$ cat config.mk
export PLATFORM = ihp-sg13g2
export DESIGN_NAME = blink_sched
export DESIGN_NICKNAME = d
export VERILOG_FILES = /design/src/rtl/lock_pkg.sv /design/src/rtl/blink_arb.sv /design/src/rtl/blink_sched.sv
export SDC_FILE = /design/constraint.sdc
export NUM_CORES = 1
export LEC_CHECK = 0
export BUFFER_PORTS_ARGS = -buffer_cell sg13g2_buf_2
export CORE_AREA = 22 22 136 139
export CTS_CLUSTER_SIZE = 5
export DETAILED_ROUTE_END_ITERATION = 10
export DIE_AREA = 0 0 158 161
export PLACE_DENSITY = 0.76
export RECOVER_POWER = 25
export SLEW_MARGIN = 20
export SYNTH_ARGS = -nofsm -noshare
export SYNTH_HDL_FRONTEND = slang
export SYNTH_SLANG_ARGS = --single-unit
$ cat constraint.sdc
create_clock -name CLK -period 1.7 [get_ports CLK]
set_input_delay 0.085 -clock CLK [delete_from_list [all_inputs] [get_ports CLK]]
set_output_delay 0.085 -clock CLK [all_outputs]
set_load 0.01 [all_outputs]
$ cat src/rtl/lock_pkg.sv
// ============================================================================
// lock_pkg : shared widths, LED-select codes and blink scheduler FSM states
// Rev 1.0
// ============================================================================
`default_nettype none

package lock_pkg;

    localparam int T_W_DEF = 5;
    localparam int R_W_DEF = 3;

    localparam logic [1:0] LSEL_NONE = 2'd0;
    localparam logic [1:0] LSEL_1    = 2'd1;
    localparam logic [1:0] LSEL_2    = 2'd2;
    localparam logic [1:0] LSEL_3    = 2'd3;

    typedef enum logic [1:0] {
        BS_IDLE   = 2'd0,
        BS_LOAD   = 2'd1,
        BS_RUN    = 2'd2,
        BS_FINISH = 2'd3
    } bs_state_e;

    function automatic logic [2:0] sel_to_ovr(input logic [1:0] sel);
        case (sel)
            LSEL_NONE: return 3'b000;
            LSEL_1:    return 3'b001;
            LSEL_2:    return 3'b010;
            LSEL_3:    return 3'b100;
            default:   return 3'b000;
        endcase
    endfunction

endpackage

`default_nettype wire

$ cat src/rtl/blink_arb.sv
// ============================================================================
// blink_arb : one-hot grant over the pending vector; round-robin pointer is
// built only when BLINK_SCHED_RR_EN is defined, else fixed lowest-index wins.
// Rev 1.0
// ============================================================================
`default_nettype none

module blink_arb #(
    parameter int N_REQ = 3
) (
`ifdef BLINK_SCHED_RR_EN
    input  logic             clk,
    input  logic             rst,
    input  logic             upd_i,
`endif
    input  logic [N_REQ-1:0] pend_i,
    output logic [N_REQ-1:0] gnt_o
);

`ifdef BLINK_SCHED_RR_EN
    localparam int PW = (N_REQ > 1) ? $clog2(N_REQ) : 1;

    // Pointer holds the index after the last granted requester.
    logic [PW-1:0] ptr_q;

    always_comb begin
        int   idx;
        logic found;
        gnt_o = '0;
        found = 1'b0;
        for (int k = 0; k < N_REQ; k++) begin
            idx = int'(ptr_q) + k;
            if (idx >= N_REQ) idx = idx - N_REQ;
            if (!found && pend_i[idx]) begin
                gnt_o[idx] = 1'b1;
                found      = 1'b1;
            end
        end
    end

    always_ff @(posedge clk or posedge rst) begin
        if (rst) begin
            ptr_q <= '0;
        end else if (upd_i) begin
            for (int k = 0; k < N_REQ; k++) begin
                if (gnt_o[k]) ptr_q <= (k == N_REQ - 1) ? '0 : PW'(k + 1);
            end
        end
    end
`else
    assign gnt_o = pend_i & (~pend_i + 1'b1);
`endif

endmodule

`default_nettype wire

$ cat src/rtl/blink_sched.sv
// ============================================================================
// blink_sched : shares one blink engine among N_REQ requesters, one pending
// pattern each. Option macro: BLINK_SCHED_RR_EN (round-robin arbitration).
// Rev 1.0
// ============================================================================
`default_nettype none

module blink_sched
    import lock_pkg::*;
#(
    parameter int N_REQ = 3,
    parameter int T_W   = T_W_DEF,
    parameter int R_W   = R_W_DEF
) (
    input  logic               CLK,
    input  logic               RST,
    input  logic [N_REQ-1:0]   REQ,
    input  logic [N_REQ*T_W-1:0] PAT_ON,
    input  logic [N_REQ*T_W-1:0] PAT_OFF,
    input  logic [N_REQ*R_W-1:0] PAT_REP,
    input  logic [N_REQ*2-1:0] PAT_SEL,
    input  logic               CANCEL,
    output logic [N_REQ-1:0]   DONE,
    output logic [N_REQ-1:0]   ACTIVE,
    output logic               BUSY,
    output logic               B_RST,
    output logic               B_GO,
    output logic [T_W-1:0]     B_ON,
    output logic [T_W-1:0]     B_OFF,
    output logic [R_W-1:0]     B_REP,
    input  logic               B_DONE,
    input  logic               B_LED,
    output logic [2:0]         LED_OVR,
    output logic [2:0]         LED_VAL
);

    localparam int IW = (N_REQ > 1) ? $clog2(N_REQ) : 1;

    bs_state_e        state_q;
    logic [N_REQ-1:0] pending_q;
    logic [T_W-1:0]   on_q  [N_REQ];
    logic [T_W-1:0]   off_q [N_REQ];
    logic [R_W-1:0]   rep_q [N_REQ];
    logic [1:0]       sel_q [N_REQ];

    logic [N_REQ-1:0] done_q;
    logic [N_REQ-1:0] active_q;
    logic             busy_q;
    logic             b_rst_q;
    logic             b_go_q;
    logic [T_W-1:0]   b_on_q;
    logic [T_W-1:0]   b_off_q;
    logic [R_W-1:0]   b_rep_q;
    logic [2:0]       led_ovr_q;

    logic [N_REQ-1:0] w_gnt;
    logic [N_REQ-1:0] w_clr;
    logic [IW-1:0]    w_gidx;
    logic             w_grant;

    assign w_grant = (state_q == BS_IDLE) && (|pending_q) && !CANCEL;
    assign w_clr   = w_gnt & {N_REQ{w_grant}};

    blink_arb #(
        .N_REQ (N_REQ)
    ) u_arb (
`ifdef BLINK_SCHED_RR_EN
        .clk    (CLK),
        .rst    (RST),
        .upd_i  (w_grant),
`endif
        .pend_i (pending_q),
        .gnt_o  (w_gnt)
    );

    always_comb begin
        w_gidx = '0;
        for (int i = 0; i < N_REQ; i++) begin
            if (w_gnt[i]) w_gidx = IW'(i);
        end
    end

    // A REQ landing in the grant cycle re-pends rather than being lost.
    always_ff @(posedge CLK or posedge RST) begin
        if (RST) begin
            pending_q <= '0;
            for (int i = 0; i < N_REQ; i++) begin
                on_q[i]  <= '0;
                off_q[i] <= '0;
                rep_q[i] <= '0;
                sel_q[i] <= '0;
            end
        end else begin
            for (int i = 0; i < N_REQ; i++) begin
                if (REQ[i]) begin
                    on_q[i]  <= PAT_ON[i*T_W +: T_W];
                    off_q[i] <= PAT_OFF[i*T_W +: T_W];
                    rep_q[i] <= PAT_REP[i*R_W +: R_W];
                    sel_q[i] <= PAT_SEL[i*2 +: 2];
                end
            end
            if (CANCEL) pending_q <= '0;
            else        pending_q <= (pending_q & ~w_clr) | REQ;
        end
    end

    always_ff @(posedge CLK or posedge RST) begin
        if (RST) begin
            state_q   <= BS_IDLE;
            done_q    <= '0;
            active_q  <= '0;
            busy_q    <= 1'b0;
            b_rst_q   <= 1'b0;
            b_go_q    <= 1'b0;
            b_on_q    <= '0;
            b_off_q   <= '0;
            b_rep_q   <= '0;
            led_ovr_q <= '0;
        end else begin
            done_q <= '0;
            if (CANCEL) begin
                state_q   <= BS_IDLE;
                active_q  <= '0;
                busy_q    <= 1'b0;
                b_rst_q   <= 1'b0;
                b_go_q    <= 1'b0;
                led_ovr_q <= '0;
            end else begin
                case (state_q)
                    BS_IDLE: begin
                        if (|pending_q) begin
                            state_q   <= BS_LOAD;
                            active_q  <= w_gnt;
                            busy_q    <= 1'b1;
                            b_rst_q   <= 1'b1;
                            b_on_q    <= on_q[w_gidx];
                            b_off_q   <= off_q[w_gidx];
                            b_rep_q   <= rep_q[w_gidx];
                            led_ovr_q <= sel_to_ovr(sel_q[w_gidx]);
                        end
                    end
                    BS_LOAD: begin
                        b_rst_q <= 1'b0;
                        if (b_rep_q == '0) begin
                            state_q   <= BS_FINISH;
                            done_q    <= active_q;
                            led_ovr_q <= '0;
                        end else begin
                            state_q <= BS_RUN;
                            b_go_q  <= 1'b1;
                        end
                    end
                    BS_RUN: begin
                        if (B_DONE) begin
                            state_q   <= BS_FINISH;
                            done_q    <= active_q;
                            b_go_q    <= 1'b0;
                            led_ovr_q <= '0;
                        end
                    end
                    BS_FINISH: begin
                        state_q  <= BS_IDLE;
                        active_q <= '0;
                        busy_q   <= 1'b0;
                    end
                    default: state_q <= BS_IDLE;
                endcase
            end
        end
    end

    assign DONE    = done_q;
    assign ACTIVE  = active_q;
    assign BUSY    = busy_q;
    assign B_RST   = b_rst_q;
    assign B_GO    = b_go_q;
    assign B_ON    = b_on_q;
    assign B_OFF   = b_off_q;
    assign B_REP   = b_rep_q;
    assign LED_OVR = led_ovr_q;
    assign LED_VAL = led_ovr_q & {3{B_LED}};

endmodule

`default_nettype wire

$ cat ihp-sg13g2_excerpts/config.mk
# From ihp-sg13g2/config.mk (excerpt)
# A value set with ?= is a default, which the design's own settings replace.
export DONT_USE_CELLS += \
sg13g2_lgcp_1 \
sg13g2_sighold \
sg13g2_slgcp_1 \
sg13g2_dfrbp_2
export CORE_MARGIN ?= 17.5
export PLACE_DENSITY ?= 0.65
export MIN_ROUTING_LAYER    ?= Metal2
export MAX_ROUTING_LAYER    ?= Metal5
$ cat ihp-sg13g2_excerpts/tech.lef
# From ihp-sg13g2/lef/sg13g2_tech.lef (excerpt)
LAYER Metal2
  TYPE ROUTING ;
  DIRECTION VERTICAL ;
  PITCH 0.48 ;
  WIDTH 0.20 ;
END Metal2
LAYER Metal3
  TYPE ROUTING ;
  DIRECTION HORIZONTAL ;
  PITCH 0.42 ;
  WIDTH 0.20 ;
END Metal3
LAYER Metal4
  TYPE ROUTING ;
  DIRECTION VERTICAL ;
  PITCH 0.48 ;
  WIDTH 0.20 ;
END Metal4
LAYER Metal5
  TYPE ROUTING ;
  DIRECTION HORIZONTAL ;
  PITCH 0.42 ;
  WIDTH 0.20 ;
END Metal5
# From ihp-sg13g2/lef/sg13g2_stdcell.lef (excerpt)
SITE CoreSite
  CLASS CORE ;
  SIZE 0.48 BY 3.78 ;
END CoreSite
$ cat ihp-sg13g2_excerpts/setRC.tcl
# From ihp-sg13g2/setRC.tcl (excerpt)
# kohm/um and pF/um, for estimates until the routed wires are extracted.
set_layer_rc -layer Metal2 -resistance 2.53519E-03 -capacitance 1.69121E-04
set_layer_rc -layer Metal3 -resistance 1.54329E-03 -capacitance 1.82832E-04
set_layer_rc -layer Metal4 -resistance 6.31424E-04 -capacitance 1.66454E-04
set_layer_rc -layer Metal5 -resistance 6.84051E-04 -capacitance 8.57431E-05
set_wire_rc -signal -resistance 2.07259E-03 -capacitance 1.73072E-04
set_wire_rc -clock -resistance 2.48603E-03 -capacitance 1.44812E-04
$ cat ihp-sg13g2_excerpts/cells.lib
/* An excerpt, not the whole library; the values are those that the flow read. It holds, for a
   selection of cell families, the type with the most instances after synthesis of the first run.
   Some cells of the worst setup path after layout of the first run are included. Some of that
   path's arcs have their delay table, in full. The other tables are samples, cut to their first
   index points. Everything else is left out. */
/* ihp-sg13g2/lib/sg13g2_stdcell_typ_1p20V_25C.lib */
library (sg13g2_stdcell_typ_1p20V_25C) {
  delay_model : table_lookup;
  capacitive_load_unit (1,pf);
  leakage_power_unit : "1pW";
  time_unit : "1ns";
  voltage_unit : "1V";
  nom_temperature : 25;
  nom_voltage : 1.2;
  operating_conditions (sg13g2_stdcell_typ_1p20V_25C) {
    process : 1;
    temperature : 25;
    voltage : 1.2;
  }
  power_lut_template (POWER_7x7ds1) {
    variable_1 : input_transition_time;
    variable_2 : total_output_net_capacitance;
  }
  lu_table_template (TIMING_DELAY_7x7ds1) {
    variable_1 : input_net_transition;
    variable_2 : total_output_net_capacitance;
  }
  power_lut_template (passive_POWER_7x1ds1) {
    variable_1 : input_transition_time;
  }
  cell (sg13g2_a22oi_1) {
    area : 10.8486;
    cell_leakage_power : 138.865;
    pin (Y) {
      direction : "output";
      function : "!((A1*A2)+(B1*B2))";
    }
    pin (A1) {
      direction : "input";
      capacitance : 0.00310361;
    }
    pin (A2) {
      direction : "input";
      capacitance : 0.00309569;
    }
    pin (B1) {
      direction : "input";
      capacitance : 0.00303787;
    }
    pin (B2) {
      direction : "input";
      capacitance : 0.00301539;
    }
  }
  cell (sg13g2_buf_1) {
    area : 7.2576;
    pin (X) {
      direction : "output";
      function : "A";
      timing () {
        related_pin : "A";
        timing_sense : positive_unate;
        timing_type : combinational;
        cell_rise (TIMING_DELAY_7x7ds1) {
          index_1 ("0.0186, 0.0966, 0.174, 0.3294, 0.6408, 1.263, 2.5074");
          index_2 ("0.001, 0.0234, 0.039, 0.0648, 0.108, 0.18, 0.3");
          values ( \
            "0.0497009, 0.115315, 0.158891, 0.230819, 0.350969, 0.551218, 0.884669", \
            "0.0829743, 0.149228, 0.192875, 0.26469, 0.385024, 0.585176, 0.91895", \
            "0.103788, 0.170779, 0.214343, 0.286279, 0.406452, 0.606907, 0.940268", \
            "0.132908, 0.202704, 0.246186, 0.317797, 0.437829, 0.63809, 0.971759", \
            "0.172056, 0.249008, 0.292117, 0.363637, 0.483223, 0.683356, 1.01661", \
            "0.224761, 0.315172, 0.358203, 0.429152, 0.5489, 0.747993, 1.08054", \
            "0.295565, 0.406667, 0.45348, 0.525325, 0.64542, 0.845755, 1.1786" \
          );
        }
      }
    }
    pin (A) {
      direction : "input";
      capacitance : 0.00226339;
    }
  }
  cell (sg13g2_dfrbpq_1) {
    area : 48.9888;
    cell_leakage_power : 510.516;
    pin (Q) {
      direction : "output";
      function : "IQ";
    }
    pin (CLK) {
      direction : "input";
      capacitance : 0.00276968;
      internal_power () {
        rise_power (passive_POWER_7x1ds1) {
          index_1 ("0.0186, 0.0966, 0.174");
          values ( \
            "0.0110468, 0.0106605, 0.0106869" \
          );
        }
      }
    }
    pin (D) {
      direction : "input";
      capacitance : 0.00141962;
    }
    pin (RESET_B) {
      direction : "input";
      capacitance : 0.00508666;
    }
    ff (IQ,IQN) {
      clear : "RESET_B'";
      clocked_on : "CLK";
      next_state : "D";
    }
  }
  cell (sg13g2_mux2_1) {
    area : 18.144;
    cell_leakage_power : 246.339;
    pin (X) {
      direction : "output";
      function : "(!S*A0)+(S*A1)";
      internal_power () {
        related_pin : "S";
        rise_power (POWER_7x7ds1) {
          index_1 ("0.0186, 0.0966");
          index_2 ("0.001, 0.0234");
          values ( \
            "0.00907677, 0.00945737", \
            "0.00898543, 0.00934673" \
          );
        }
      }
    }
    pin (A0) {
      direction : "input";
      capacitance : 0.00278055;
    }
    pin (A1) {
      direction : "input";
      capacitance : 0.00288461;
    }
    pin (S) {
      direction : "input";
      capacitance : 0.00505031;
    }
  }
  cell (sg13g2_nor2b_2) {
    area : 12.7008;
    pin (Y) {
      direction : "output";
      function : "!(A+!B_N)";
      timing () {
        related_pin : "B_N";
        timing_sense : positive_unate;
        timing_type : combinational;
        cell_rise (TIMING_DELAY_7x7ds1) {
          index_1 ("0.0186, 0.0966, 0.174, 0.3294, 0.6408, 1.263, 2.5074");
          index_2 ("0.001, 0.0468, 0.078, 0.1296, 0.216, 0.36, 0.6");
          values ( \
            "0.0785573, 0.213982, 0.30378, 0.452294, 0.700361, 1.11411, 1.80351", \
            "0.116584, 0.252127, 0.34221, 0.490906, 0.739416, 1.15316, 1.84362", \
            "0.14183, 0.278166, 0.368214, 0.51686, 0.765546, 1.17908, 1.86885", \
            "0.178896, 0.316831, 0.406917, 0.555457, 0.803968, 1.21797, 1.90772", \
            "0.230183, 0.372619, 0.462722, 0.611102, 0.859727, 1.27363, 1.96328", \
            "0.299348, 0.451771, 0.541562, 0.690273, 0.938432, 1.35275, 2.04218", \
            "0.39223, 0.563752, 0.653312, 0.801278, 1.05065, 1.46385, 2.15312" \
          );
        }
      }
    }
    pin (A) {
      direction : "input";
      capacitance : 0.00567165;
    }
    pin (B_N) {
      direction : "input";
      capacitance : 0.00268047;
    }
  }
  cell (sg13g2_o21ai_1) {
    area : 9.072;
    cell_leakage_power : 126.64;
    pin (Y) {
      direction : "output";
      function : "!((A1+A2)*B1)";
    }
    pin (A1) {
      direction : "input";
      capacitance : 0.00337155;
    }
    pin (A2) {
      direction : "input";
      capacitance : 0.0033406;
    }
    pin (B1) {
      direction : "input";
      capacitance : 0.00320963;
    }
  }
}
### Cells and area after synthesis of the first run, for the excerpt's cell types

Instances and area
* dfrbpq_1: number 75, total area 3674.2 µm²
* mux2_1: number 58, total area 1052.4 µm²
* o21ai_1: number 37, total area 335.7 µm²
* a22oi_1: number 21, total area 227.8 µm²
* buf_1: number 8, total area 58.1 µm²
* nor2b_2: number 1, total area 12.7 µm²
* other types (18): number 74, total area 800.2 µm²
* all cells: number 274, total area 6160.9 µm²

### Cell delays on the worst setup path of the routed design of the first run

Extracted parasitics: loads include the wires, and delays are computed at the effective capacitance, not at the whole load.

* kind: register -> register
* clock arrival at the launching flip-flop: 0.3322 ns

Arc by arc
* dfrbpq_1: pins CLK->Q, transitions rise->rise, wire delay to the input 0.0000 ns, slew at the input 0.0342 ns, output load 0.0315 pF, arc delay 0.2514 ns, arrival at the output 0.5836 ns
* nor2b_2: pins B_N->Y, transitions rise->rise, wire delay to the input 0.0006 ns, slew at the input 0.1334 ns, output load 0.0141 pF, arc delay 0.1675 ns, arrival at the output 0.7516 ns
* buf_1: pins A->X, transitions rise->rise, wire delay to the input 0.0001 ns, slew at the input 0.0814 ns, output load 0.0342 pF, arc delay 0.1722 ns, arrival at the output 0.9239 ns
* buf_1: pins A->X, transitions rise->rise, wire delay to the input 0.0008 ns, slew at the input 0.1450 ns, output load 0.0314 pF, arc delay 0.1848 ns, arrival at the output 1.1094 ns
* a22oi_1: pins B2->Y, transitions rise->fall, wire delay to the input 0.0005 ns, slew at the input 0.1341 ns, output load 0.0091 pF, arc delay 0.1106 ns, arrival at the output 1.2206 ns
* o21ai_1: pins A2->Y, transitions fall->rise, wire delay to the input 0.0001 ns, slew at the input 0.0975 ns, output load 0.0072 pF, arc delay 0.1338 ns, arrival at the output 1.3545 ns
* mux2_1: pins A0->X, transitions rise->rise, wire delay to the input 0.0001 ns, slew at the input 0.1120 ns, output load 0.0023 pF, arc delay 0.1215 ns, arrival at the output 1.4761 ns

* arrival: 1.4761 ns
* required time: 1.9177 ns
* path slack: 0.4416 ns

==> results of run 1 <==
-- state kept, by name, summed over array words and instances, names as in the netlist --
name	count
BUSY	1
state_q	2
LED_OVR	3
DONE	3
pending_q	3
B_REP	3
rep_q	9
sel_q	6
B_GO	1
B_OFF	5
ACTIVE	3
B_RST	1
off_q	15
on_q	15
B_ON	5
-- stage by stage --
| step | cell area, sq um | instances | total power [uW] | hold slack (ns) |
|---|---|---|---|---|
| 3_3_place_gp | 6830 | 370 | 3670 | 0.249 |
| 3_5_place_dp | 6830 | 370 | 3690 | 0.250 |
| 5_1_grt | 8000 | 438 | 5090 | 0.00314 |
| 2_1_floorplan | 6160 | 274 | 3450 | 0.184 |
| 4_1_cts | 8000 | 438 | 4930 | 0.00520 |
| 6_report | 8000 | 438 | 4910 | 0.00924 |
-- cells by family (layout without fill, tap and decap cells) --
logic type,count (synthesis),after routing
AO/OA/AOI/OAI,66,66
multiplexers,58,58
flip-flops,75,75
XOR/XNOR,1,1
AND/OR/NAND/NOR,47,47
buffers and inverters,27,191
-- worst paths after layout --
| path | cells past startpoint | endpoint |
|---|---|---|
| max | 6 | B_OFF[1] |
| min | 2 | on_q[2] |
| max reg2reg | 6 | B_OFF[1] |
| min reg2reg | 1 | DONE[0] |
| max in group asynchronous | 4 | off_q[1] |
| min in group CLK | 2 | on_q[0] |
-- synthesized netlist by cell type --
master,count
nor2_1,9
inv_1,7
buf_2,5
a221oi_1,2
a22oi_1,21
nor2_2,2
and2_1,9
nand4_1,4
nor2b_1,8
nor3_1,2
mux2_1,58
a21oi_1,6
or3_1,1
inv_2,1
dfrbpq_1,75
nand2b_1,3
nand3_1,2
nand2_1,6
buf_16,3
nor2b_2,1
o21ai_1,37
buf_8,3
buf_1,8
xnor2_1,1
-- metal layers --
| metal | global-route usage | vias to the layer above |
|---|---|---|
| Metal5 | 0 | - |
| Metal4 | 0.00125 | 0 |
| Metal3 | 0.105 | 70 |
| Metal2 | 0.177 | 1185 |
| Metal1 | - | 1377 |
-- layout make-up --
| cell class | count | share of cell area |
|---|---|---|
| clock buffer | 17 | 0.0490 |
| clock inverter | 5 | 0.00340 |
| inverter | 8 | 0.00567 |
| multi-input combinational | 172 | 0.266 |
| sequential | 75 | 0.459 |
| timing repair buffer | 161 | 0.216 |
-- power breakdown --
part	internal, uW	switching, uW	total [uW]
Combinational	450	380	830
Clock	717	462	1180
Sequential	2770	137	2900
==> results.toml, run 1 <==
[run_status]
status = "finished with violations"
violations = "max-fanout violations"

[place]
finalWeightedCongestion = 0.511
dpl_worst_slack_ns = 0.524
io_buffers = 80
dp_hpwl_mm = 9.23

[clock_network]
clkTransAtPathRegs_ns = 0.03
clk_latency_ns = 0.33
cts_setup_buffers = 0
numCtsBuffers = 17
hold_buffers = 46
cts_tree = "done"
post_cts_resized = 0
cts_buffer_depth = 2
clock-sinks = 75
cts_root_buffer = "buf_4"
htree_levels = 4

[global_route]
antenna_found_initial = 0
grt.overflow.total = 0
grt_usage = 0.0690
grt_pass1_vias = 2815
grt_pass1_wl_mm = 19.2
grt_max_degree = 17

[die]
num_rows = 30
die_area_sq_um = 25400
io_pins = 81
core_sq_um = 12900
die_height_um = 161
n_tap_cell = 0
initial_core_util = 0.478
die_w_um = 158

[setup_path]
startpoint = "pending_q[2]"
arrival_ns = 1.48
reg2reg_slack_ns = 0.44
crit_type = "flop to flop"
worst-path-max-fanout = 7
cp_common_cell = "buf_1"
cp.required_ns = 1.92
crit_path_end_kind = "flop"
cp.buffers_inverters = 2
crit_path_start_kind = "flop"
crit_family = "buffers and inverters"
path_cells = "nor2b_2, buf_1, buf_1, a22oi_1, o21ai_1, mux2_1"
worstReg2RegStart = "pending_q[2]"
critPathSlowestCell = "dfrbpq_1"
max_stage_delay_ns = 0.25

[detailed_routing]
routed-via-count = 2632
vias_per_cell = 6.01
routed_wl_mm = 12.4
detail_route.wl_per_cell_um = 28.4
wl_metal3_mm = 5.27
wl_metal2_mm = 6.62
top_layer = "Metal4"
metal4WireLength_um = 534
drc = 0
drt_iter0_markers = 114
ant_nets = 0
firstDrtPassIters = 4

[yosys]
synth_comb_area_leader = "multiplexers"
syn_nets = 327
synth-xor-area-share = 0.00236
synthesis.area_sq_um = 6160
yosys.area_share.simple = 0.0677
synthMuxAreaShare = 0.171
ys_ff_latch = 75
synthCells = 274
synth_top_area_share = 0.596
synth_compound_area_frac = 0.105
avgSynthCellArea_sq_um = 22.5
synth_cell_types = 24
seq_area_frac_synth = 0.596
synth_top_area_cell = "dfrbpq_1"
yosysWarnings = 1
synth_area_leaders = "dfrbpq_1 (60%), mux2_1 (17%), o21ai_1 (5.4%), a22oi_1 (3.7%), buf_16 (2.2%)"

[finish]
postLayoutCoreUtil = 0.620
multiInputGateArea_sq_um = 2130
area_growth_pct = 29.9
drive_above_1_share = 0.231
final_cell_mix = "buf_2 (80), dfrbpq_1 (75), mux2_1 (58)"
n_antenna_cell = 0
fillers = 623
ff_latch_area_sq_um = 3670
final_nets = 488
final_common_cell = "buf_2"

[sta]
fmax_ghz = 0.795
rsz0062_at_grt = "no"
slew_violations = 0
min_period_over_period = 0.740
drv_fanout = 1
hold_violations = 0
setup_tns_ns = 0
tightestPinTransition_ns = 0.265
period_minus_slack_ns = 1.26
max_slew_margin = 0.894
fin_ws_ns = 0.442
finalSetupViolCount = 0
finClkSkew_ns = 0.00523

[power]
peakVddDrop_v = 0.00490
cellLeakagePower_uw = 0.374
p_per_area_nw_per_um2 = 614

[run]
drv_cap = 0

[min_path]
hold_path_class = "input port to asynchronous set/reset pin"
(Power assumes the default switching activity.)
==> run 2, diff against run 1 <==
==> constraint.sdc (replaced) <==
create_clock -name CLK -period 1 [get_ports CLK]
set_input_delay 0.05 -clock CLK [delete_from_list [all_inputs] [get_ports CLK]]
set_output_delay 0.05 -clock CLK [all_outputs]
set_load 0.01 [all_outputs]
==> run 2 against run 1 <==
Net effect:
- the run still ends with max-fanout violations unresolved
- clock-buffer cell count is the same
- register-to-register slack lost 0.39 ns
- largest power group unchanged
- critical endpoint is now LED_OVR[2]
- clock power grew 69%
- flip-flop and latch count is the same
- fmax grew 32%
- final area grew 4.2%
- clock skew grew 0.0018 ns
- combinational power grew 81%
- critical path depth shrank 1
- die area is the same
- sequential share of layout area shrank 1.8 points
- non-clock buffer count grew 24
==> results.toml, run 2 (synthesis results as in run 1) <==
[global_route]
grt_usage = 0.0697
antenna_found_initial = 0
grt_pass1_vias = 2825
grt_pass1_wl_mm = 19.3
grt_max_degree = 17
grt.overflow.total = 0

[detailed_routing]
ant_nets = 0
firstDrtPassIters = 4
routed-via-count = 2697
routed_wl_mm = 12.7
vias_per_cell = 5.84
detail_route.wl_per_cell_um = 27.4
drc = 0
drt_iter0_markers = 153

[die]
io_pins = 81
n_tap_cell = 0
initial_core_util = 0.478
core_sq_um = 12900
die_w_um = 158
num_rows = 30
die_height_um = 161
die_area_sq_um = 25400

[sta]
fmax_ghz = 1.05
finalSetupViolCount = 0
drv_fanout = 1
rsz0062_at_grt = "no"
setup_tns_ns = 0
max_slew_margin = 0.908
tightestPinTransition_ns = 0.231
slew_violations = 0
hold_violations = 0
min_period_over_period = 0.953
period_minus_slack_ns = 0.953
finClkSkew_ns = 0.00700

[finish]
area_growth_pct = 35.3
multiInputGateArea_sq_um = 2140
fillers = 587
postLayoutCoreUtil = 0.646
fin_cells = 462
n_antenna_cell = 0
ff_latch_area_sq_um = 3680
final_common_cell = "buf_2"
top_regs = "off_q: 15 flops, on_q: 15 flops, rep_q: 9 flops"
final_nets = 512
final_cell_mix = "buf_2 (88), dfrbpq_1 (72), mux2_1 (58)"
drive_above_1_share = 0.255

[power]
p_per_area_nw_per_um2 = 1010
seq_power_share = 0.585
peakVddDrop_v = 0.0109
clockPowerShare = 0.237
p_sw_frac = 0.197
cellLeakagePower_uw = 0.363
p_int_uw = 6780
pwr-share-comb = 0.178
switchingPower_uw = 1660

[setup_path]
startpoint = "pending_q[2]"
crit_type = "flop to flop"
crit_path_start_kind = "flop"
reg2reg_slack_ns = 0.05
cp.required_ns = 1.22
crit_cells = 5
worst-path-max-fanout = 4
reg2reg_to = "LED_OVR[2]"
crit_path_end_kind = "flop"
worstReg2RegStart = "pending_q[2]"
max_stage_delay_ns = 0.20
critPathSlowestCell = "dfrbpq_2"
reg2reg_depth = 5
cp.buffers_inverters = 1
arrival_ns = 1.17
path_cells = "nor2b_2, buf_1, a22oi_1, a221oi_1, nand2b_1"
crit_family = "compound AO/OA/AOI/OAI gates"

[clock_network]
cts_tree = "done"
clk_latency_ns = 0.34
cts_buffer_depth = 2
clkTransAtPathRegs_ns = 0.03
clock-sinks = 75
htree_levels = 4
cts_root_buffer = "buf_4"
numCtsBuffers = 17

[min_path]
whs_path_depth = 4
hold_end = "sel_q[2]"
min_from = "REQ[1]"
hold_path_class = "input port to flop"

[run_status]
status = "finished with violations"
violations = "max-fanout violations"

[place]
finalWeightedCongestion = 0.511
io_buffers = 80
dp.cells = 379
dp_hpwl_mm = 9.14

[run]
drv_cap = 0
run 2: changes by cell type in the layout (fill, tap and decap cells not counted):
cell           change
nor2b_2            +1
dlygate4sd3_1      +9
buf_1              +2
dfrbpq_1           -3
buf_8              +2
buf_2              +8
buf_4              +3
dfrbpq_2           +3
nor2b_1            -1
run 2: through the flow:
stage	hold WS (ns)	worst slack, ns	power, uW	cell area, sq um
floorplan	0.149	0.0884	5850	6160
global placement	0.209	0.0300	6270	6920
detailed placement	0.214	0.00315	6300	6920
CTS	0.0989	0.00836	8450	8260
global route	0.125	0.00117	8790	8340
finish	0.108	0.0474	8450	8340
run 2: repair_timing:
item / CTS / global route
hold buffers: 55 / 0
endpoints found under the hold margin: 54 / 0
resized for setup: 0 / 14
setup buffers: 2 / 5
pin swaps: 0 / 4
setup endpoints to repair: 5 / 19
run 2: layout make-up:
class	instances	share of cell area
multi-input combinational	172	0.256
timing repair buffer	185	0.247
sequential	75	0.441
inverter	8	0.00544
clock inverter	5	0.00327
clock buffer	17	0.0470
run 2: worst max-delay path by stage:
stage / slack [ns] / end
detailed placement: 0.003 / B_OFF[2]
floorplan: 0.09 / ACTIVE[0]
global route: 0.001 / B_OFF[2]
finish: 0.05 / LED_OVR[2]
global placement: 0.03 / B_OFF[0]
CTS: 0.008 / B_OFF[2]
run 2: worst reg2reg max path, stage delays in order (launching register included):
cell and delay [ns]:
dfrbpq_2 0.20, nor2b_2 0.15, buf_1 0.11, a22oi_1 0.10, a221oi_1 0.18, nand2b_1 0.10
run 2: routing by layer:
| metal | wire, um | vias up | global-route usage |
|---|---|---|---|
| Metal1 | - | 1415 | - |
| Metal2 | 7230 | 1218 | 0.185 |
| Metal3 | 5100 | 60 | 0.102 |
| Metal4 | 313 | 4 | 0 |
| Metal5 | 14 | - | 0 |
run 2: power by group through the flow:
| stage | sequential (uW) | combinational [uW] | clock, uW |
|---|---|---|---|
| after floorplan | 4960 | 893 | 0 |
| after global placement | 4980 | 1290 | 0 |
| after detailed placement | 4980 | 1320 | 0 |
| after CTS | 4950 | 1460 | 2030 |
| after global routing | 4990 | 1640 | 2150 |
| final | 4940 | 1500 | 2000 |
==> run 3, diff against run 2 <==
--- a/config.mk
+++ b/config.mk
@@ -10,9 +10,10 @@
 export CTS_CLUSTER_SIZE = 5
 export DETAILED_ROUTE_END_ITERATION = 10
 export DIE_AREA = 0 0 158 161
-export PLACE_DENSITY = 0.76
+export PLACE_DENSITY = 0.84
 export RECOVER_POWER = 25
 export SLEW_MARGIN = 20
 export SYNTH_ARGS = -nofsm -noshare
 export SYNTH_HDL_FRONTEND = slang
 export SYNTH_SLANG_ARGS = --single-unit
+export TNS_END_PERCENT = 10
==> run 3 against run 2 <==
Net effect:
- the flow still finishes with violations (max-fanout violations)
- clock skew fell by 0.0034 ns
- critical endpoint is now B_OFF[2]
- hold slack got worse by 0.080 ns
- total power rose by 0.41%
- sequential power barely moved
- final cell count fell by 1.1%
- final area fell by 0.94%
- flip-flop and latch count did not move
- clock power barely moved
- worst setup slack improved by 0.0043 ns
- clock-buffer cell count did not move
- global-route usage barely moved
==> results.toml, run 3 (synthesis results as in run 1) <==
[global_route]
antenna_found_initial = 0
grt_pass1_vias = 2834
grt_usage = 0.0694
grt.overflow.total = 0
grt_max_degree = 17
grt_pass1_wl_mm = 19.3

[sta]
fmax_ghz = 1.05
max_slew_margin = 0.900
rsz0062_at_grt = "yes"
period_minus_slack_ns = 0.948
holdWs_ns = 0.0275
min_period_over_period = 0.948
finClkSkew_ns = 0.00357
finalSetupViolCount = 0
hold_violations = 0
slew_violations = 0
drv_fanout = 1
tightestPinTransition_ns = 0.250

[clock_network]
cts_root_buffer = "buf_4"
clkTransAtPathRegs_ns = 0.03
clock-sinks = 75
cts_tree = "done"
clk_latency_ns = 0.33
cts_buffer_depth = 2
htree_levels = 4
numCtsBuffers = 17

[place]
dp_hpwl_mm = 9.61
finalWeightedCongestion = 0.527
io_buffers = 80

[detailed_routing]
firstDrtPassIters = 4
vias_per_cell = 6.05
routed-via-count = 2763
routed_wl_mm = 13.1
drt_iter0_markers = 165
detail_route.wl_per_cell_um = 28.6
ant_nets = 0
drc = 0

[run_status]
status = "finished with violations"
violations = "max-fanout violations"

[power]
power.total_uw = 8480
p_sw_frac = 0.201
p_per_area_nw_per_um2 = 1030
switchingPower_uw = 1710
pwr-share-comb = 0.184
clockPowerShare = 0.233
seq_power_share = 0.583
p_int_uw = 6780
peakVddDrop_v = 0.0198
cellLeakagePower_uw = 0.366

[setup_path]
cp.required_ns = 1.21
reg2reg_slack_ns = 0.05
arrival_ns = 1.16
crit_type = "flop to flop"
crit_path_end_kind = "flop"
worst-path-max-fanout = 6
crit_path_start_kind = "flop"

[finish]
n_antenna_cell = 0
final_common_cell = "buf_2"
top_regs = "off_q: 15 flops, on_q: 15 flops, rep_q: 9 flops"
area_growth_pct = 34.0
final_cell_mix = "buf_2 (91), dfrbpq_1 (71), mux2_1 (58)"
drive_above_1_share = 0.265
final_nets = 507
postLayoutCoreUtil = 0.640

[die]
io_pins = 81
die_w_um = 158
die_area_sq_um = 25400
die_height_um = 161
core_sq_um = 12900
initial_core_util = 0.478
n_tap_cell = 0
num_rows = 30

[run]
drv_cap = 0

[min_path]
hold_path_class = "input port to flop"
==> run 3: area by class of cell <==
cell class,instances,area (sq um)
fill,596,4640
sequential,75,3680
multi-input combinational,172,2130
inverter,8,45.4
clock inverter,5,27.2
timing repair buffer,180,1980
clock buffer,17,392
==> run 3: final timing paths <==
path,start,endpoint,cells past startpoint
setup / recovery,pending_q[2],B_OFF[2],5
hold / removal,REQ[0],off_q[10],2
setup reg to reg,pending_q[2],B_OFF[2],5
hold reg to reg,ACTIVE[0],DONE[0],1
max in group asynchronous,RST,off_q[5],4
min in group asynchronous,RST,pending_q[2],2
==> run 3: critical path, cell delays in order, from the launching register on <==
cell,delay (ns)
dfrbpq_2,0.20
nor2b_2,0.19
buf_8,0.12
a22oi_1,0.07
o21ai_1,0.12
mux2_1,0.13
==> run 3: metrics by stage <==
step | area [sq um] | setup slack, ns | cells | TNS [ns]
after floorplan | 6160 | 0.0884 | 274 | 0
after global placement | 6990 | 0.0546 | 383 | 0
after global routing | 8260 | -0.0210 | 457 | -0.0520
after detailed placement | 6990 | -0.00857 | 383 | -0.00857
final | 8260 | 0.0516 | 457 | 0
after CTS | 8230 | 0.00713 | 455 | 0
==> run 3: timing repair <==
action,CTS,global route
hold endpoints to repair,52,0
setup buffers,0,2
pin swaps,0,2
endpoints found under the setup margin,2,14
resized for setup,1,12
cloned,0,0
hold buffers,50,0
==> run 3: power by group through the flow <==
stage	clock, uW	combinational, uW	sequential [uW]
after detailed placement	0	1390	4970
after CTS	1990	1530	4940
after global routing	2120	1690	4990
final	1980	1560	4940
after floorplan	0	893	4960
after global placement	0	1350	4960
==> run 3: layer usage <==
metal	vias up	global-route usage	wire length (um)
Metal5	-	0	0
Metal4	0	0.00375	846
Metal3	124	0.107	5610
Metal2	1236	0.174	6600
Metal1	1403	-	-
